The PDK used here is ASAP7 with modified .lib files: the timing, capacitance and power values were changed, while the .lef, .gds and wire RC files are unchanged. All results below are for the modified .lib, and differ from what the original PDK gives.

===== config.mk =====
export PLATFORM = asap7
export DESIGN_NAME = irq_service_ctrl
export DESIGN_NICKNAME = d
export VERILOG_FILES = /design/src/rtl/irq_service_ctrl.sv
export SDC_FILE = /design/constraint.sdc
export NUM_CORES = 1
export LEC_CHECK = 0
export BC_NLDM_LIB_FILES = /design/modified/asap7sc7p5t_AO_RVT_FF_nldm_211120.lib /design/modified/asap7sc7p5t_INVBUF_RVT_FF_nldm_220122.lib /design/modified/asap7sc7p5t_OA_RVT_FF_nldm_211120.lib /design/modified/asap7sc7p5t_SIMPLE_RVT_FF_nldm_211120.lib /design/modified/asap7sc7p5t_SEQ_RVT_FF_nldm_220123.lib
export BUFFER_PORTS_ARGS = -buffer_cell BUFx2_ASAP7_75t_R
export CORE_UTILIZATION = 30
export CORNER = BC
export DETAILED_ROUTE_END_ITERATION = 6
export GPL_ROUTABILITY_DRIVEN = 1
export PLACE_DENSITY_LB_ADDON = 0.1
export SETUP_SLACK_MARGIN = 15.0
export SYNTH_ARGS = -nofsm -noshare
export SYNTH_HDL_FRONTEND = slang
export SYNTH_SLANG_ARGS = --single-unit

===== constraint.sdc =====
# times in ps, capacitances in fF
create_clock -name clk_i -period 230 [get_ports clk_i]
set_input_delay 34.5 -clock clk_i [delete_from_list [all_inputs] [get_ports clk_i]]
set_output_delay 34.5 -clock clk_i [all_outputs]
set_load 2 [all_outputs]

===== src/rtl/irq_service_ctrl.sv =====
// irq_service_ctrl: captures per-source interrupt requests and payloads,
// applies a software mask, and presents one interrupt at a time, chosen by
// fixed priority (highest index wins), over a valid/ready handshake.
// Every output comes straight from a register, so there is no combinational
// path from irq_i or irq_ready_i to any output.
module irq_service_ctrl #(
    parameter int N_SRC = 4,
    parameter int DW    = 8,
    parameter int IDW   = $clog2(N_SRC)
) (
    input  logic                clk_i,
    input  logic                rst_ni,
    input  logic [N_SRC-1:0]    irq_i,
    input  logic [N_SRC*DW-1:0] data_i,
    input  logic                mask_we_i,
    input  logic [N_SRC-1:0]    mask_wdata_i,
    output logic                irq_valid_o,
    input  logic                irq_ready_i,
    output logic [IDW-1:0]      irq_id_o,
    output logic [DW-1:0]       irq_data_o,
    output logic [N_SRC-1:0]    grant_o,
    output logic [N_SRC-1:0]    pending_o,
    output logic [N_SRC-1:0]    mask_o,
    output logic [N_SRC-1:0]    overrun_o,
    input  logic [N_SRC-1:0]    overrun_clr_i
);

    typedef enum logic {
        ST_IDLE    = 1'b0,
        ST_PRESENT = 1'b1
    } state_t;

    state_t             r_state;
    state_t             w_stateNext;

    logic [N_SRC-1:0]   r_pending;
    logic [N_SRC-1:0]   r_overrun;
    logic [N_SRC-1:0]   r_mask;
    logic [DW-1:0]      r_buf [N_SRC];

    logic               r_valid;
    logic [IDW-1:0]     r_id;
    logic [DW-1:0]      r_data;
    logic [N_SRC-1:0]   r_grant;

    logic               w_validNext;
    logic [IDW-1:0]     w_idNext;
    logic [DW-1:0]      w_dataNext;
    logic [N_SRC-1:0]   w_grantNext;

    logic               w_handshake;
    logic [N_SRC-1:0]   w_clrPend;
    logic [N_SRC-1:0]   w_capture;
    logic [N_SRC-1:0]   w_ovrSet;
    logic [N_SRC-1:0]   w_pendingNext;
    logic [N_SRC-1:0]   w_req;
    logic               w_reqAny;
    logic [IDW-1:0]     w_selId;

    // The handshake can only happen while an interrupt is presented.
    assign w_handshake = r_valid & irq_ready_i;

    // Per-source capture decision; a new request arriving in the same cycle
    // as the handshake for that source re-arms it instead of overrunning.
    always_comb begin
        w_clrPend = '0;
        w_capture = '0;
        w_ovrSet  = '0;
        for (int n = 0; n < N_SRC; n++) begin
            w_clrPend[n] = w_handshake && (r_id == IDW'(n));
            w_capture[n] = irq_i[n] && (!r_pending[n] || w_clrPend[n]);
            w_ovrSet[n]  = irq_i[n] && r_pending[n] && !w_clrPend[n];
        end
        w_pendingNext = (r_pending & ~w_clrPend) | w_capture;
    end

    // Pending, payload buffers, sticky overrun flags (set beats clear) and mask.
    always_ff @(posedge clk_i or negedge rst_ni) begin
        if (!rst_ni) begin
            r_pending <= '0;
            r_overrun <= '0;
            r_mask    <= '1;
            for (int n = 0; n < N_SRC; n++) begin
                r_buf[n] <= '0;
            end
        end else begin
            r_pending <= w_pendingNext;
            r_overrun <= (r_overrun & ~overrun_clr_i) | w_ovrSet;
            if (mask_we_i) begin
                r_mask <= mask_wdata_i;
            end
            for (int n = 0; n < N_SRC; n++) begin
                if (w_capture[n]) begin
                    r_buf[n] <= data_i[n*DW +: DW];
                end
            end
        end
    end

    // Fixed-priority pick among enabled pending sources; highest index wins.
    always_comb begin
        w_req    = r_pending & r_mask;
        w_reqAny = |w_req;
        w_selId  = '0;
        for (int n = 0; n < N_SRC; n++) begin
            if (w_req[n]) begin
                w_selId = IDW'(n);
            end
        end
    end

    // FSM state register.
    always_ff @(posedge clk_i or negedge rst_ni) begin
        if (!rst_ni) begin
            r_state <= ST_IDLE;
        end else begin
            r_state <= w_stateNext;
        end
    end

    // Next state and next presented interrupt; held unchanged while presenting.
    always_comb begin
        w_stateNext = r_state;
        w_validNext = r_valid;
        w_idNext    = r_id;
        w_dataNext  = r_data;
        w_grantNext = r_grant;
        case (r_state)
            ST_IDLE: begin
                if (w_reqAny) begin
                    w_stateNext = ST_PRESENT;
                    w_validNext = 1'b1;
                    w_idNext    = w_selId;
                    w_dataNext  = r_buf[w_selId];
                    w_grantNext = {{(N_SRC-1){1'b0}}, 1'b1} << w_selId;
                end else begin
                    w_validNext = 1'b0;
                    w_idNext    = '0;
                    w_dataNext  = '0;
                    w_grantNext = '0;
                end
            end
            ST_PRESENT: begin
                if (w_handshake) begin
                    w_stateNext = ST_IDLE;
                    w_validNext = 1'b0;
                    w_idNext    = '0;
                    w_dataNext  = '0;
                    w_grantNext = '0;
                end
            end
            default: begin
                w_stateNext = ST_IDLE;
                w_validNext = 1'b0;
                w_idNext    = '0;
                w_dataNext  = '0;
                w_grantNext = '0;
            end
        endcase
    end

    // Registered presentation outputs.
    always_ff @(posedge clk_i or negedge rst_ni) begin
        if (!rst_ni) begin
            r_valid <= 1'b0;
            r_id    <= '0;
            r_data  <= '0;
            r_grant <= '0;
        end else begin
            r_valid <= w_validNext;
            r_id    <= w_idNext;
            r_data  <= w_dataNext;
            r_grant <= w_grantNext;
        end
    end

    assign irq_valid_o = r_valid;
    assign irq_id_o    = r_id;
    assign irq_data_o  = r_data;
    assign grant_o     = r_grant;
    assign pending_o   = r_pending;
    assign mask_o      = r_mask;
    assign overrun_o   = r_overrun;

endmodule


===== asap7_excerpts/config.mk =====
# Some lines of asap7/config.mk
# A value set with ?= is a default, which the design's own settings replace.
export DONT_USE_CELLS          = *x1p*_ASAP7* *xp*_ASAP7*
export DONT_USE_CELLS          += SDF* ICG*
export IO_PLACER_H             ?= M4
export IO_PLACER_V             ?= M5
export MIN_ROUTING_LAYER       ?= M2
export MIN_CLK_ROUTING_LAYER   ?= M4
export MAX_ROUTING_LAYER       ?= M7

===== asap7_excerpts/tech.lef =====
# Some lines of asap7/lef/asap7_tech_1x_201209.lef
LAYER M2
  TYPE ROUTING ;
  DIRECTION HORIZONTAL ;
  WIDTH 0.018 ;
  PITCH 0.045 0.036 ;
END M2
LAYER M3
  TYPE ROUTING ;
  DIRECTION VERTICAL ;
  PITCH 0.036 ;
  WIDTH 0.018 ;
END M3
LAYER M4
  TYPE ROUTING ;
  DIRECTION HORIZONTAL ;
  PITCH 0.048 ;
  WIDTH 0.024 ;
END M4
LAYER M5
  TYPE ROUTING ;
  DIRECTION VERTICAL ;
  PITCH 0.048 ;
  WIDTH 0.024 ;
END M5
LAYER M6
  TYPE ROUTING ;
  DIRECTION HORIZONTAL ;
  PITCH 0.064 ;
  WIDTH 0.032 ;
END M6
LAYER M7
  TYPE ROUTING ;
  DIRECTION VERTICAL ;
  PITCH 0.064 ;
  WIDTH 0.032 ;
  TYPE ROUTING ;
  DIRECTION VERTICAL ;
END M7
# Some lines of asap7/lef/asap7sc7p5t_28_R_1x_220121a.lef
SITE asap7sc7p5t
  CLASS CORE ;
  SIZE 0.054 BY 0.270 ;
END asap7sc7p5t

===== asap7_excerpts/setRC.tcl =====
# Some lines of asap7/setRC.tcl
# kohm/um and fF/um, for estimates until the routed wires are extracted.
set_layer_rc -layer M2 -resistance 4.62311E-02 -capacitance 1.84542E-01
set_layer_rc -layer M3 -resistance 3.63251E-02 -capacitance 1.53955E-01
set_layer_rc -layer M4 -resistance 2.03083E-02 -capacitance 1.89434E-01
set_layer_rc -layer M5 -resistance 1.93005E-02 -capacitance 1.71593E-01
set_layer_rc -layer M6 -resistance 1.18619E-02 -capacitance 1.76146E-01
set_layer_rc -layer M7 -resistance 1.25311E-02 -capacitance 1.47030E-01
set_wire_rc -signal -resistance 3.23151E-02 -capacitance 1.73323E-01
set_wire_rc -clock -resistance 5.13971E-02 -capacitance 1.44549E-01

===== asap7_excerpts/modified/cells.lib =====
/* modified .lib (not the original values) */
/* An excerpt, not the whole library; the values are the modified ones that the flow read. Cells:
   for some kinds of gate, the type with the most instances after synthesis of run 1. It also covers
   part of the worst setup path after synthesis of run 1. Some of that path's arcs have their delay
   table, with only the index points near the path's slews and loads. Further tables are examples,
   with their first few index points only. All files have the units and conditions of the first.
   Everything else is left out. */
/* /design/modified/asap7sc7p5t_AO_RVT_FF_nldm_211120.lib (modified) */
library (asap7sc7p5t_AO_RVT_FF_nldm_211120) {
  delay_model : table_lookup;
  capacitive_load_unit (1,ff);
  leakage_power_unit : "1pW";
  time_unit : "1ps";
  voltage_unit : "1V";
  nom_voltage : 0.77;
  lu_table_template (delay_template_7x7_x1) {
    variable_1 : input_net_transition;
    variable_2 : total_output_net_capacitance;
  }
  power_lut_template (power_template_7x7_x1) {
    variable_1 : input_transition_time;
    variable_2 : total_output_net_capacitance;
  }
  cell (AO21x1_ASAP7_75t_R) {
    area : 0.08748;
    leakage_power () {
      value : 56.5904;
    }
    pin (Y) {
      direction : output;
      function : "(A1 * A2) + (B)";
      max_capacitance : 46.08;
      timing () {
        related_pin : "A1";
        timing_sense : positive_unate;
        timing_type : combinational;
        cell_rise (delay_template_7x7_x1) {
          index_1 ("5, 10, 20");
          index_2 ("0.72, 1.44, 2.88");
          values ( \
            "18.8274, 22.3007, 28.5218", \
            "20.168, 23.6469, 29.8598", \
            "22.3876, 25.9301, 32.2091" \
          );
        }
      }
      internal_power () {
        related_pin : "B";
        when : "(!A1 * !A2)";
        rise_power (power_template_7x7_x1) {
          index_1 ("5, 10");
          index_2 ("0.72, 1.44");
          values ( \
            "0.0710009, 0.0743411", \
            "0.0675917, 0.0703403" \
          );
        }
      }
    }
    pin (A1) {
      direction : input;
      capacitance : 0.551807;
    }
    pin (A2) {
      direction : input;
      capacitance : 0.564414;
    }
    pin (B) {
      direction : input;
      capacitance : 0.564672;
    }
  }
}
/* /design/modified/asap7sc7p5t_INVBUF_RVT_FF_nldm_220122.lib (modified) */
library (asap7sc7p5t_INVBUF_RVT_FF_nldm_211120) {
  lu_table_template (delay_template_7x7_x1) {
    variable_1 : input_net_transition;
    variable_2 : total_output_net_capacitance;
  }
  cell (BUFx2_ASAP7_75t_R) {
    area : 0.0729;
    leakage_power () {
      value : 68.7131;
    }
    pin (Y) {
      direction : output;
      function : "A";
      max_capacitance : 92.16;
    }
    pin (A) {
      direction : input;
      capacitance : 0.41547;
    }
  }
  cell (BUFx6f_ASAP7_75t_R) {
    area : 0.1458;
    pin (Y) {
      direction : output;
      function : "A";
      max_capacitance : 184.32;
      timing () {
        related_pin : "A";
        timing_sense : positive_unate;
        timing_type : combinational;
        cell_fall (delay_template_7x7_x1) {
          index_1 ("5, 10, 20");
          index_2 ("5.76, 11.52");
          values ( \
            "18.7431, 22.6075", \
            "21.1276, 25.0205", \
            "25.4994, 29.3209" \
          );
        }
      }
    }
    pin (A) {
      direction : input;
      capacitance : 0.959875;
    }
  }
  cell (INVx1_ASAP7_75t_R) {
    area : 0.04374;
    leakage_power () {
      value : 19.2436;
    }
    pin (Y) {
      direction : output;
      function : "!A";
      max_capacitance : 46.08;
      timing () {
        related_pin : "A";
        timing_sense : negative_unate;
        timing_type : combinational;
        cell_rise (delay_template_7x7_x1) {
          index_1 ("5, 10, 20");
          index_2 ("0.72, 1.44");
          values ( \
            "8.95762, 12.3636", \
            "11.5067, 15.264", \
            "15.1142, 20.105" \
          );
        }
      }
    }
    pin (A) {
      direction : input;
      capacitance : 0.676879;
    }
  }
}
/* /design/modified/asap7sc7p5t_OA_RVT_FF_nldm_211120.lib (modified) */
library (asap7sc7p5t_OA_RVT_FF_nldm_211120) {
  lu_table_template (delay_template_7x7_x1) {
    variable_1 : input_net_transition;
    variable_2 : total_output_net_capacitance;
  }
  power_lut_template (power_template_7x7_x1) {
    variable_1 : input_transition_time;
    variable_2 : total_output_net_capacitance;
  }
  cell (OA211x2_ASAP7_75t_R) {
    area : 0.11664;
    leakage_power () {
      value : 104.376;
    }
    pin (Y) {
      direction : output;
      function : "(A1 * B * C) + (A2 * B * C)";
      max_capacitance : 92.16;
      internal_power () {
        related_pin : "C";
        when : "(!A1 * A2 * B)";
        rise_power (power_template_7x7_x1) {
          index_1 ("5, 10, 20");
          index_2 ("1.44, 2.88, 5.76");
          values ( \
            "0.137866, 0.141471, 0.147018", \
            "0.136588, 0.14007, 0.145665", \
            "0.135001, 0.137943, 0.139659" \
          );
        }
      }
    }
    pin (A1) {
      direction : input;
      capacitance : 0.514108;
    }
    pin (A2) {
      direction : input;
      capacitance : 0.541898;
    }
    pin (B) {
      direction : input;
      capacitance : 0.415166;
    }
    pin (C) {
      direction : input;
      capacitance : 0.424898;
    }
  }
  cell (OA21x2_ASAP7_75t_R) {
    area : 0.10206;
    pin (Y) {
      direction : output;
      function : "(A1 * B) + (A2 * B)";
      max_capacitance : 92.16;
      timing () {
        related_pin : "A2";
        timing_sense : positive_unate;
        timing_type : combinational;
        cell_fall (delay_template_7x7_x1) {
          index_1 ("10, 20");
          index_2 ("2.88, 5.76, 11.52");
          values ( \
            "37.2994, 44.7152, 57.755", \
            "42.7205, 50.1194, 63.1134" \
          );
        }
      }
    }
    pin (A1) {
      direction : input;
      capacitance : 0.587439;
    }
    pin (A2) {
      direction : input;
      capacitance : 0.616065;
    }
    pin (B) {
      direction : input;
      capacitance : 0.604505;
    }
  }
}
/* /design/modified/asap7sc7p5t_SIMPLE_RVT_FF_nldm_211120.lib (modified) */
library (asap7sc7p5t_SIMPLE_RVT_FF_nldm_250407) {
  lu_table_template (delay_template_7x7) {
    variable_1 : input_net_transition;
    variable_2 : total_output_net_capacitance;
  }
  cell (AND3x1_ASAP7_75t_R) {
    area : 0.08748;
    cell_leakage_power : 56.0996;
    leakage_power () {
      value : 56.0996;
    }
    pin (Y) {
      direction : output;
      function : "(A * B * C)";
      max_capacitance : 46.08;
    }
    pin (A) {
      direction : input;
      capacitance : 0.594523;
    }
    pin (B) {
      direction : input;
      capacitance : 0.557327;
    }
    pin (C) {
      direction : input;
      capacitance : 0.587329;
    }
  }
  cell (AND3x2_ASAP7_75t_R) {
    area : 0.10206;
    pin (Y) {
      direction : output;
      function : "(A * B * C)";
      max_capacitance : 92.16;
      timing () {
        related_pin : "B";
        timing_sense : positive_unate;
        timing_type : combinational;
        cell_fall (delay_template_7x7) {
          index_1 ("10, 20");
          index_2 ("1.44, 2.88");
          values ( \
            "17.3822, 19.9657", \
            "21.1552, 23.7588" \
          );
        }
      }
    }
    pin (A) {
      direction : input;
      capacitance : 0.595255;
    }
    pin (B) {
      direction : input;
      capacitance : 0.557225;
    }
    pin (C) {
      direction : input;
      capacitance : 0.587421;
    }
  }
  cell (NAND2x1_ASAP7_75t_R) {
    area : 0.08748;
    cell_leakage_power : 62.7996;
    leakage_power () {
      value : 62.7996;
    }
    pin (Y) {
      direction : output;
      function : "(!A) + (!B)";
      max_capacitance : 46.08;
      timing () {
        related_pin : "A";
        timing_sense : negative_unate;
        timing_type : combinational;
        cell_rise (delay_template_7x7) {
          index_1 ("5, 10");
          index_2 ("0.72, 1.44, 2.88");
          values ( \
            "11.012, 13.8552, 19.382", \
            "13.3395, 16.1996, 21.7641" \
          );
        }
      }
    }
    pin (A) {
      direction : input;
      capacitance : 1.03582;
    }
    pin (B) {
      direction : input;
      capacitance : 1.03733;
    }
  }
  cell (NOR2x1_ASAP7_75t_R) {
    area : 0.08748;
    cell_leakage_power : 25.6888;
    leakage_power () {
      value : 25.6888;
    }
    pin (Y) {
      direction : output;
      function : "(!A * !B)";
      max_capacitance : 46.08;
      timing () {
        related_pin : "A";
        timing_sense : negative_unate;
        timing_type : combinational;
        cell_rise (delay_template_7x7) {
          index_1 ("5, 10");
          index_2 ("0.72, 1.44, 2.88");
          values ( \
            "8.71783, 11.145, 15.8923", \
            "10.2837, 12.7884, 17.5594" \
          );
        }
      }
    }
    pin (A) {
      direction : input;
      capacitance : 0.904235;
    }
    pin (B) {
      direction : input;
      capacitance : 0.916478;
    }
  }
  cell (OR2x2_ASAP7_75t_R) {
    area : 0.08748;
    pin (Y) {
      direction : output;
      function : "(A) + (B)";
      max_capacitance : 92.16;
      timing () {
        related_pin : "A";
        timing_sense : positive_unate;
        timing_type : combinational;
        cell_fall (delay_template_7x7) {
          index_1 ("20, 40");
          index_2 ("1.44, 2.88, 5.76");
          values ( \
            "36.0738, 40.4948, 47.8679", \
            "42.2656, 46.8338, 54.4082" \
          );
        }
      }
    }
    pin (A) {
      direction : input;
      capacitance : 0.533931;
    }
    pin (B) {
      direction : input;
      capacitance : 0.531999;
    }
  }
  cell (OR5x1_ASAP7_75t_R) {
    area : 0.11664;
    cell_leakage_power : 35.6961;
    leakage_power () {
      value : 35.6961;
    }
    pin (Y) {
      direction : output;
      function : "(A) + (B) + (C) + (D) + (E)";
      max_capacitance : 46.08;
      timing () {
        related_pin : "B";
        timing_sense : positive_unate;
        timing_type : combinational;
        cell_fall (delay_template_7x7) {
          index_1 ("10, 20, 40, 80");
          index_2 ("0.72, 1.44, 2.88");
          values ( \
            "51.4357, 57.1423, 66.4195", \
            "55.1621, 60.8735, 70.1251", \
            "62.4575, 68.2472, 77.5741", \
            "73.694, 79.5843, 89.1715" \
          );
        }
      }
    }
    pin (A) {
      direction : input;
      capacitance : 0.527626;
    }
    pin (B) {
      direction : input;
      capacitance : 0.485905;
    }
    pin (C) {
      direction : input;
      capacitance : 0.484041;
    }
    pin (D) {
      direction : input;
      capacitance : 0.484418;
    }
    pin (E) {
      direction : input;
      capacitance : 0.522334;
    }
  }
  cell (TIEHIx1_ASAP7_75t_R) {
    area : 0.04374;
    cell_leakage_power : 0.389181;
    leakage_power () {
      value : 0.389181;
    }
    pin (H) {
      direction : output;
      function : "1";
    }
  }
}
/* /design/modified/asap7sc7p5t_SEQ_RVT_FF_nldm_220123.lib (modified) */
library (asap7sc7p5t_SEQ_RVT_FF_nldm_220123) {
  lu_table_template (delay_template_7x7) {
    variable_1 : input_net_transition;
    variable_2 : total_output_net_capacitance;
  }
  power_lut_template (passive_power_template_7x1) {
    variable_1 : input_transition_time;
  }
  cell (DFFASRHQNx1_ASAP7_75t_R) {
    area : 0.37908;
    leakage_power () {
      value : 184.951;
    }
    pin (QN) {
      direction : output;
      function : "IQN";
      max_capacitance : 46.08;
      timing () {
        related_pin : "CLK";
        timing_sense : non_unate;
        timing_type : rising_edge;
        cell_fall (delay_template_7x7) {
          index_1 ("5, 10, 20");
          index_2 ("1.44, 2.88, 5.76");
          values ( \
            "46.9112, 54.2377, 65.4123", \
            "48.6944, 56.0216, 67.1929", \
            "51.9377, 59.275, 70.4468" \
          );
        }
      }
    }
    pin (CLK) {
      direction : input;
      capacitance : 0.52831;
      internal_power () {
        when : "(!D * !RESETN * !SETN * !QN)";
        rise_power (passive_power_template_7x1) {
          index_1 ("5, 10");
          values ( \
            "0.257565, 0.253838" \
          );
        }
      }
    }
    pin (D) {
      direction : input;
      capacitance : 0.6546;
    }
    pin (RESETN) {
      direction : input;
      capacitance : 0.843054;
    }
    pin (SETN) {
      direction : input;
      capacitance : 1.22268;
    }
    ff (IQN,IQNN) {
      clear : "!SETN";
      clocked_on : "CLK";
      next_state : "!D";
      preset : "!RESETN";
    }
  }
}

The following results are with the modified .lib, not the original.
# Cells and area after synthesis of run 1, for the excerpt's cell types
# synth_cell_usage
lib_cell,count,total_area_um2
INVx1,63,2.756
DFFASRHQNx1,60,22.745
OA211x2,40,4.666
AO21x1,39,3.412
NOR2x1,18,1.575
BUFx2,13,0.948
AND3x1,9,0.787
OR5x1,8,0.933
AND3x2,8,0.816
OR2x2,7,0.612
BUFx6f,5,0.729
NAND2x1,2,0.175
OA21x2,1,0.102
TIEHIx1,1,0.044
types not in the excerpt (13),56,6.269
total,330,46.569

# Cell delays on the worst setup path before layout of run 1
# No wires, ideal clock.
# synth_launch
path_type,flip-flop to flip-flop
launch_clock_arrival_ps,0.0
# synth_arcs
lib_cell,pins,edges,in_slew_ps,fanout,load_fF,arc_delay_ps
DFFASRHQNx1,CLK to QN,rise to fall,0.0,4,2.69,51.5
OR2x2,A to Y,fall to fall,29.9,1,0.96,37.6
BUFx6f,A to Y,fall to fall,13.1,10,8.98,24.6
OA21x2,A2 to Y,fall to fall,15.7,9,4.94,45.7
OR5x1,B to Y,fall to fall,30.4,1,0.55,57.6
AND3x2,B to Y,fall to fall,19.1,1,0.65,19.4
# synth_capture
arrival_ps,236.4
required_time_ps,223.9
path_slack_ps,-12.5

The following results are with the modified .lib, not the original.
==> metrics.txt, run 1 <==
first-pass GRT wire length=between 1.5 and 2 mm; class of the worst hold path=in -> async; crit path launch type=flop; synth unique cells=27; M2 wire length=around 490 µm; critical path capture point type=flop; maxcap violations=0; drc violations=0; max incr delay on CP=67 ps; RSZ-0062 raised after global routing=yes; vias in the first global route=3553; Cell Pwr Density=between 20000 and 25000 mW/mm²; Die Y-Extent=~14 µm; top area cells in the synthesized netlist=DFFASRHQNx1 49%, OA211x2 10%, AO21x1 7.3%; CTS Buffer Depth=2; share of the synthesized area in the top cell type=48.8%; syn_area_per_cell=~0.14 µm²; IO buf count=74; relative slew slack=63.7%; CTS tree=done; Lkg Pwr=between 0.02 and 0.03 µW; Worst IR Drop VDD=about 5.5 mV; Setup TNS Final=-36.6 ps; Starting Density=30.9%; clk sink count=60; fraction of layout cells with a size suffix above 1=46.5%; gpl congestion=0.568; placed cells=557; Critical-path top delay cell=OA211x2; clk slew on worst S/H paths=about 21 ps; Core Box Area=151 µm²; Pins Over Slew Limit=0; M3 routed WL=608 µm; Required @ worst endpoint=291 ps; DR top layer=M5; Final min period=236 ps; Final Net Count=578; total grt overflow=0; status=finished, violations left; Synth Warn #=1; violated checks=negative setup slack; post-synthesis cell area=around 47 µm²; Post-Route WL=1.25 mm; detailed-route via count=approximately 3900; DR pass1 iterations=4; Area after DPL=approximately 58 µm²; routed wl M4=93 µm; sequential area share after synthesis=48.8%; worst path cell trace=INVx3, OA211x2, OR5x1, AND3x2; Std-Cell Rows=45; endpoints failing hold=0; final cycle utilization of the critical path=103%; clock latency at the later pin of the worst-skew pair=65 ps; Final ANT Viol Nets=0; DIE AREA=~210 µm²; DRT iter0 DRCs=83; area grow syn2layout=42.0%; vias per inst=6.24; worst-path fanout max=10; post-synthesis cell count=330; total track usage=under 10%; post-synth top area cell=DFFASRHQNx1; non-filler cells, final=625; skew final=around 3.2 ps; root buffer cell=BUFx4; worst slew pin tran=between 100 and 150 ps; largest net degree at the start of global routing=23; CP arrival=298 ps; chip width=14.5 µm; final worst-path setup slack=-6.49 ps; final setup vio count=8; antenna cells=0; DP HPWL=880 µm; post-route cell area=roughly 66 µm²; WS Path Type=reg -> reg; WL/cell=2.00 µm; IO Count=75; TritonCTS buffer count=9; Fmax=around 4200 MHz; #FFs+latches synth=60; H-tree levels=3
## area by class of cell
class,count,area (µm²)
clock buffers,14,1.62
inverters,65,3.12
tie cells,60,2.62
well taps,90,2.62
multi-input cells,183,19.2
clock inverters,2,0.117
repair buffers,151,14.1
flip-flops and latches,60,22.7
fillers,823,84.8
## sequential cells by signal (all words and copies together) (netlist names)
name and count:
overrun_o 4, irq_valid_o 1, pending_o 4, irq_data_o 8
r_state 1, mask_o 4, r_buf 32, irq_id_o 2
grant_o 4
## report_power, final
part	leakage (µW)	internal [µW]	switching, µW
sequential	0.00661	444	101
combinational	0.0221	374	428
clock	0.00107	154	138
## layout by cell type, fill, tap and decap left out, types with 15 or more instances in the layout
| cell type | count |
|---|---|
| OAI21x1 | 15 |
| OA211x2 | 40 |
| DFFASRHQNx1 | 60 |
| BUFx3 | 39 |
| TIEHIx1 | 60 |
| NOR2x1 | 16 |
| BUFx2 | 78 |
| BUFx6f | 34 |
| AO21x1 | 39 |
| INVx1 | 53 |
## logic make-up (layout without fill, tap and decap cells)
family	after synthesis	after routing	synth area share, %
compound gates	112	113	26.0
buf+inv	90	232	11.2
simple gates	67	70	13.8
flops	60	60	48.8
other cells	1	60	0.0939
## worst max-delay path: cells and delay by family (launching register included)
family	cells	cell delay [ps]
buf+inv	1	25
compound gates	1	67
simple gates	2	81
flops	1	57
## metal layers
layer | GRT usage (%) | vias to the layer above
M7 | 0 | -
M6 | 0 | 0
M5 | 2.67 | 0
M4 | 3.11 | 55
M3 | 13.3 | 197
M2 | 15.5 | 2166
M1 | - | 1481
## final timing paths
kind	startpoint	end	slack, ps	cells after the start
hold / removal	rst_ni	overrun_o[0]	3	2
hold reg to reg	grant_o[1]	grant_o[1]	51	1
setup reg to reg	r_state	irq_data_o[0]	-6	4
max in group asynchronous	rst_ni	r_buf[11]	148	3
setup / recovery	r_state	irq_data_o[0]	-6	4
min in group clk_i	mask_wdata_i[1]	mask_o[1]	6	3
## Yosys cell counts
cell type    count
AND3x1           9
BUFx3            6
OA222x2          1
INVx1           63
BUFx4f           1
OAI21x1         15
OA21x2           1
INVx3            2
OR3x1            1
OR4x1            8
OR5x1            8
AO21x1          39
AO22x1           4
OR2x2            7
NOR2x1          18
BUFx2           13
DFFASRHQNx1     60
AND2x2           1
OA211x2         40
AND4x1           4
AOI21x1          9
BUFx6f           5
NAND2x1          2
AND3x2           8
TIEHIx1          1
OAI22x1          3
NOR2x2           1
## repair_timing
item / in CTS / in global routing
hold buffers: 10 / 2
setup buffers: 24 / 12
hold endpoints to repair: 23 / 2
gates cloned: 1 / 4
pin swaps: 11 / 10
endpoints found under the setup margin: 48 / 52
resized for setup: 35 / 26
## through the flow
step | power, µW | worst slack [ps] | hold WS (ps) | utilization, %
floorplan | 1050 | -10.6 | 4.58 | -
global placement | 1220 | -2.51 | 51.1 | 38.4
detailed placement | 1220 | -5.26 | 51.4 | 38.4
CTS | 1570 | -6.11 | 1.03 | 42.2
global route | 1710 | -12.1 | 0.956 | 43.8
finish | 1640 | -6.49 | 3.37 | 43.8
(Power assumes the default switching activity.)
==> inputs of run 2 (changes only) <==
--- a/config.mk
+++ b/config.mk
@@ -7,6 +7,8 @@
 export LEC_CHECK = 0
 export BC_NLDM_LIB_FILES = /design/modified/asap7sc7p5t_AO_RVT_FF_nldm_211120.lib /design/modified/asap7sc7p5t_INVBUF_RVT_FF_nldm_220122.lib /design/modified/asap7sc7p5t_OA_RVT_FF_nldm_211120.lib /design/modified/asap7sc7p5t_SIMPLE_RVT_FF_nldm_211120.lib /design/modified/asap7sc7p5t_SEQ_RVT_FF_nldm_220123.lib
 export BUFFER_PORTS_ARGS = -buffer_cell BUFx2_ASAP7_75t_R
+export CORE_ASPECT_RATIO = 1.75
+export CORE_MARGIN = 1
 export CORE_UTILIZATION = 30
 export CORNER = BC
 export DETAILED_ROUTE_END_ITERATION = 6
==> constraint.sdc (replaced) <==
# times in ps, capacitances in fF
create_clock -name clk_i -period 300 [get_ports clk_i]
set_input_delay 45 -clock clk_i [delete_from_list [all_inputs] [get_ports clk_i]]
set_output_delay 45 -clock clk_i [all_outputs]
set_load 2 [all_outputs]
The following results are with the modified .lib, not the original.
==> metrics.txt, run 2 (same netlist as run 1, synthesis figures left out) <==
DIE AREA=211 µm² (+0.94%); vias in the first global route=3298 (-7.2%); clock latency at the later pin of the worst-skew pair=65 ps (about the same); Critical-path top delay cell=OA211x2; most common cell after layout, fill and taps aside=BUFx2; CTS tree=done; H-tree levels=3 (unchanged); FF-to-FF End=irq_data_o[5]; final setup vio count=0 (-8); Cell Pwr Density=18500 mW/mm² (-25%); Final ANT Viol Nets=0 (unchanged); CTS Buffer Depth=2 (unchanged); Fmax=3780 MHz (-11%); class of the worst hold path=in -> reg; DRT iter0 DRCs=58 (-30%); fraction of layout cells with a size suffix above 1=35.7% (-11 points); CP arrival=326 ps (+28 ps); worst slew pin tran=150 ps (+33.5 ps); total track usage=6.73% (-0.30 points); status=finished clean; Register-to-Register Path Depth=4 (unchanged); Required @ worst endpoint=361 ps (+70 ps); Std-Cell Rows=60 (+33%); vias per inst=5.89 (-5.6%); critical path capture point=irq_data_o[5]; Core Box Area=151 µm² (+0.29%); Util after Layout=38.8% (-5.0 points); Starting Density=30.8% (-0.089 points); Pins Over Slew Limit=0 (unchanged); clk slew on worst S/H paths=25 ps (+4 ps); DP HPWL=922 µm (+4.8%); Lkg Pwr=0.0225 µW (-25%); Worst Path Buf+Inv=1 (unchanged); Resize count post-CTS=0 (-100%); root buffer cell=BUFx4; relative slew slack=53.2% (-10 points); WL/cell=1.93 µm (-3.1%); fillers=828 (+0.61%); Die Y-Extent=18.5 µm (+28%); final cycle utilization of the critical path=88.1% (-15 points); reg2reg setup slack=36 ps (+42 ps); max incr delay on CP=75 ps (+7 ps); antenna cells=0 (unchanged); gpl congestion=0.604 (+6.3%); IO Count=75 (unchanged); first-pass GRT wire length=1.75 mm (-3.5%); WS Path Type=reg -> reg; Worst IR Drop VDD=3.42 mV (-37%); drc violations=0 (unchanged); crit path launch=r_state; non-filler cells, final=591 (-5.4%); detailed-route via count=3481 (-11%); Top reg by flops=r_buf; clk sink count=60 (unchanged); Post-Route WL=1.14 mm (-8.3%); endpoints failing hold=0 (unchanged); worst-path fanout max=12 (+2); total grt overflow=0 (unchanged); Top delay family on crit path=simple AND/OR/NAND/NOR gates; Final Net Count=514 (-11%); maxcap violations=0 (unchanged); critical path capture point type=flop; area grow syn2layout=26.0%; Setup TNS Final=0 ps (+36.6 ps); number of flip-flops in the largest register=32 (unchanged); crit path launch type=flop; Final min period=264 ps (+27.9 ps); skew final=4.20 ps (+0.993 ps); IO buf count=74 (unchanged); most frequent cells in the layout=79 x BUFx2, 63 x INVx1, 60 x DFFASRHQNx1, 60 x TIEHIx1, 40 x OA211x2; RSZ-0062 raised after global routing=no; placed cells=570 (+2.3%); worst path cell trace=INVx3, OA211x2, OR5x1, AND3x2; chip width=11.4 µm (-21%); largest net degree at the start of global routing=29 (+26%); TritonCTS buffer count=9 (unchanged); R2R Path Start=r_state; Crit path depth=4 (unchanged); DR pass1 iterations=4 (unchanged)
[run 2: cell types whose count changed in the layout (fill, tap and decap cells not counted), moves of 2 or more]
cell    delta
INVx1     +10
NOR2x2     -2
INVx2      -4
INVx4      +3
NOR2x1     +2
INVx3      -4
AND4x1     +4
BUFx3     -29
BUFx6f    -32
BUFx5      -4
AND4x2     -7
[run 2: worst register-to-register path, stage delays in order, from the launching register on]
cell         delay (ps)
DFFASRHQNx1          69
INVx3                35
OA211x2              76
OR5x1                60
AND3x2               20
[run 2: routing by layer]
| layer | track usage (%) | routed length (µm) |
|---|---|---|
| M7 | 0 | 0 |
| M6 | 0 | 0 |
| M5 | 3.02 | 62 |
| M4 | 1.94 | 54 |
| M3 | 14.6 | 624 |
| M2 | 13.2 | 402 |
[run 2: cell type report]
type / instances / area [µm²] / area share (%)
flip-flops and latches: 60 / 22.7 / 38.8
multi-input cells: 179 / 18.6 / 31.6
repair buffers: 91 / 6.93 / 11.8
well taps: 120 / 3.50 / 5.96
inverters: 65 / 2.90 / 4.94
tie cells: 60 / 2.62 / 4.47
clock buffers: 9 / 0.919 / 1.57
clock inverters: 7 / 0.510 / 0.870
[run 2: stage by stage]
stage          total power, µW  instance area [µm²]  setup slack [ps]  hold slack (ps)
2_1_floorplan              795                 49.1              57.5             15.1
4_1_cts                   1100                 58.6              39.2             3.25
3_5_place_dp               904                 56.9              42.9             51.4
6_report                  1090                 58.7              35.6             7.73
3_3_place_gp               901                 56.9              42.2             51.2
5_1_grt                   1140                 58.7              31.9             4.76
[run 2: power by group]
group	switching, µW	internal, µW	total (µW)
sequential	78.7	341	419
clock	120	72.1	193
combinational	289	187	476
[run 2: worst min path at each step]
stage / cells past startpoint / to / startpoint / slack [ps]
after floorplan: 0 / mask_o[0] / rst_ni / 15
after global placement: 1 / grant_o[1] / grant_o[1] / 51
after detailed placement: 1 / grant_o[1] / grant_o[1] / 51
after CTS: 1 / overrun_o[2] / rst_ni / 3
after global routing: 3 / overrun_o[1] / overrun_clr_i[1] / 5
final: 3 / overrun_o[1] / overrun_clr_i[1] / 8
[run 2: timing repair]
action	CTS	global route
setup buffers	0	0
hold endpoints to repair	4	1
hold buffers	4	1
==> inputs of run 3 (changes only) <==
==> constraint.sdc (replaced) <==
# times in ps, capacitances in fF
create_clock -name clk_i -period 280 [get_ports clk_i]
set_input_delay 42 -clock clk_i [delete_from_list [all_inputs] [get_ports clk_i]]
set_output_delay 42 -clock clk_i [all_outputs]
set_load 2 [all_outputs]
The following results are with the modified .lib, not the original.
==> metrics.txt, run 3 (same netlist as run 1, synthesis figures left out) <==
total grt overflow=0 (unchanged); worst slew pin tran=116 ps (-33.4 ps); drc violations=0 (unchanged); detailed-route via count=3469 (-0.34%); routed wl M4=61 µm (+13%); Overall Power=1190 µW (+9.1%); antenna cells=0 (unchanged); fillers=832 (+0.48%); P_int=650 µW (+8.4%); WL/cell=1.92 µm (-0.78%); vias in the first global route=3422 (+3.8%); M2 Resource Use GR=13.2% (-0.032 points); clock latency at the later pin of the worst-skew pair=66 ps (about the same); TritonCTS buffer count=9 (unchanged); Top reg by flops=r_buf; IO buf count=74 (unchanged); chip width=11.4 µm (unchanged); RSZ-0062 raised after global routing=no; Required @ worst endpoint=343 ps (-18 ps); sw frac=45.2% (+0.37 points); DRT iter0 DRCs=73 (+26%); clk slew on worst S/H paths=27 ps (+2 ps); skew final=4.62 ps (+0.425 ps); Top delay family on crit path=simple AND/OR/NAND/NOR gates; Final min period=258 ps (-5.95 ps); maxcap violations=0 (unchanged); Clk network pwr share=18.7% (+1.0 points); area grow syn2layout=26.5%; FF-to-FF End=irq_data_o[5]; status=finished clean; WS Path Type=reg -> reg; Core Box Area=151 µm² (unchanged); first-pass GRT wire length=1.78 mm (+1.9%); CP arrival=321 ps (-4 ps); M2 wire length=402 µm (unchanged); Seq pwr share=37.8% (-0.8 points); root buffer cell=BUFx4; CTS Buffer Depth=2 (unchanged); total track usage=6.77% (+0.040 points); relative slew slack=63.6% (+10 points); critical path capture point type=flop; clk sink count=60 (unchanged); placed cells=571 (+0.18%); M3 routed WL=619 µm (-0.80%); max incr delay on CP=66 ps (-8 ps); Sw Pwr=537 µW (+10%); Crit path depth=4 (unchanged); class of the worst hold path=in -> reg; Register-to-Register Path Depth=4 (unchanged); DIE AREA=211 µm² (unchanged); Worst Path Buf+Inv=0 (-1); Die Y-Extent=18.5 µm (unchanged); H-tree levels=3 (unchanged); final cycle utilization of the critical path=92.3% (+4.2 points); R2R Path Start=mask_o[3]; M3 GRT Util=15.1% (+0.48 points); Comb power frac=43.6% (about the same); crit path launch=mask_o[3]; most common cell after layout, fill and taps aside=BUFx2; Post-Route WL=1.14 mm (-0.61%); critical path capture point=irq_data_o[5]; most frequent cells in the layout=79 x BUFx2, 63 x INVx1, 60 x DFFASRHQNx1, 60 x TIEHIx1, 40 x OA211x2; M4 usage=1.87% (-0.075 points); number of flip-flops in the largest register=32 (unchanged); Final ANT Viol Nets=0 (unchanged); DP HPWL=917 µm (-0.60%); Lkg Pwr=0.0226 µW (+0.70%); fraction of layout cells with a size suffix above 1=35.8% (+0.14 points); Critical-path top delay cell=DFFASRHQNx1; Setup TNS Final=0 ps (unchanged); largest net degree at the start of global routing=32 (+10%); DR pass1 iterations=4 (unchanged); final setup vio count=0 (unchanged); CTS tree=done; worst path cell trace=OR2x2, OA21x2, OR5x1, AND3x2; Std-Cell Rows=60 (unchanged); crit path launch type=flop; non-filler cells, final=592 (+0.17%); setup repair bufs after CTS=0 (unchanged); IO Count=75 (unchanged); gr busiest metal=M3; gpl congestion=0.571 (-5.5%); vias per inst=5.86 (-0.51%); worst-path fanout max=9 (-3); Fmax=3870 MHz (+2.3%); WHS=3.17 ps (-4.56 ps); Pins Over Slew Limit=0 (unchanged); FF/Latch Area=22.7 µm² (unchanged); Starting Density=30.8% (unchanged); DP Worst Slack=25.9 ps (-17.0 ps); Final Net Count=515 (+0.19%); Cell Pwr Density=20100 mW/mm² (+8.7%); reg2reg setup slack=22 ps (-14 ps); area of the multi-input gates=18.6 µm² (unchanged); endpoints failing hold=0 (unchanged); final worst-path setup slack=21.6 ps (-14.0 ps); Worst IR Drop VDD=4.08 mV (+19%)
==> run 3: cell types whose count changed in the layout (fill, tap and decap cells not counted) <==
cell    delta
INVx4      +2
INVx6      +1
INVx2      -3
BUFx4f     +1
==> run 3: power by group through the flow <==
stage	Combinational, µW	Clock (µW)	Sequential, µW
after floorplan	410	0	441
after global placement	515	0	456
after detailed placement	517	0	458
after CTS	520	226	450
after global routing	550	237	456
final	517	221	448
==> run 3: area by class of cell <==
type / instances / area share, %
flip-flops and latches: 60 / 38.6
multi-input cells: 179 / 31.5
repair buffers: 92 / 12.0
well taps: 120 / 5.94
inverters: 65 / 4.92
tie cells: 60 / 4.45
clock buffers: 9 / 1.56
clock inverters: 7 / 1.06
==> run 3: routing by layer <==
layer / vias to the layer above / part of all wire [%]
M7: - / 0
M6: 0 / 0
M5: 0 / 4.6
M4: 54 / 5.4
M3: 175 / 54
M2: 1896 / 35
M1: 1344 / -
==> run 3: worst min path at each step <==
| stage | endpoint | cells past startpoint | slack [ps] | start |
|---|---|---|---|---|
| 2_1_floorplan | mask_o[0] | 0 | 12 | rst_ni |
| 3_3_place_gp | grant_o[1] | 1 | 51 | grant_o[1] |
| 5_1_grt | overrun_o[1] | 3 | 1 | overrun_clr_i[1] |
| 6_report | overrun_o[1] | 3 | 3 | overrun_clr_i[1] |
| 4_1_cts | overrun_o[1] | 3 | 2 | overrun_clr_i[1] |
| 3_5_place_dp | grant_o[1] | 1 | 51 | grant_o[1] |
==> run 3: stage by stage <==
step | instance area, µm² | util (%)
5_1_grt | 58.9 | 38.9
2_1_floorplan | 49.1 | -
3_5_place_dp | 57.0 | 37.6
6_report | 58.9 | 38.9
3_3_place_gp | 57.0 | 37.6
4_1_cts | 58.9 | 38.9
==> run 3: worst reg2reg max path: cells and delay by family (launching register included) <==
family,cells,stage delay (ps)
compound gates,1,50
flops,1,66
simple gates,3,140
==> run 3: timing repair <==
| action | 4_1_cts | 5_1_grt |
|---|---|---|
| hold buffers | 5 | 0 |
| endpoints found under the setup margin | 0 | 1 |
| endpoints found under the hold margin | 19 | 0 |
| resized for setup | 0 | 1 |
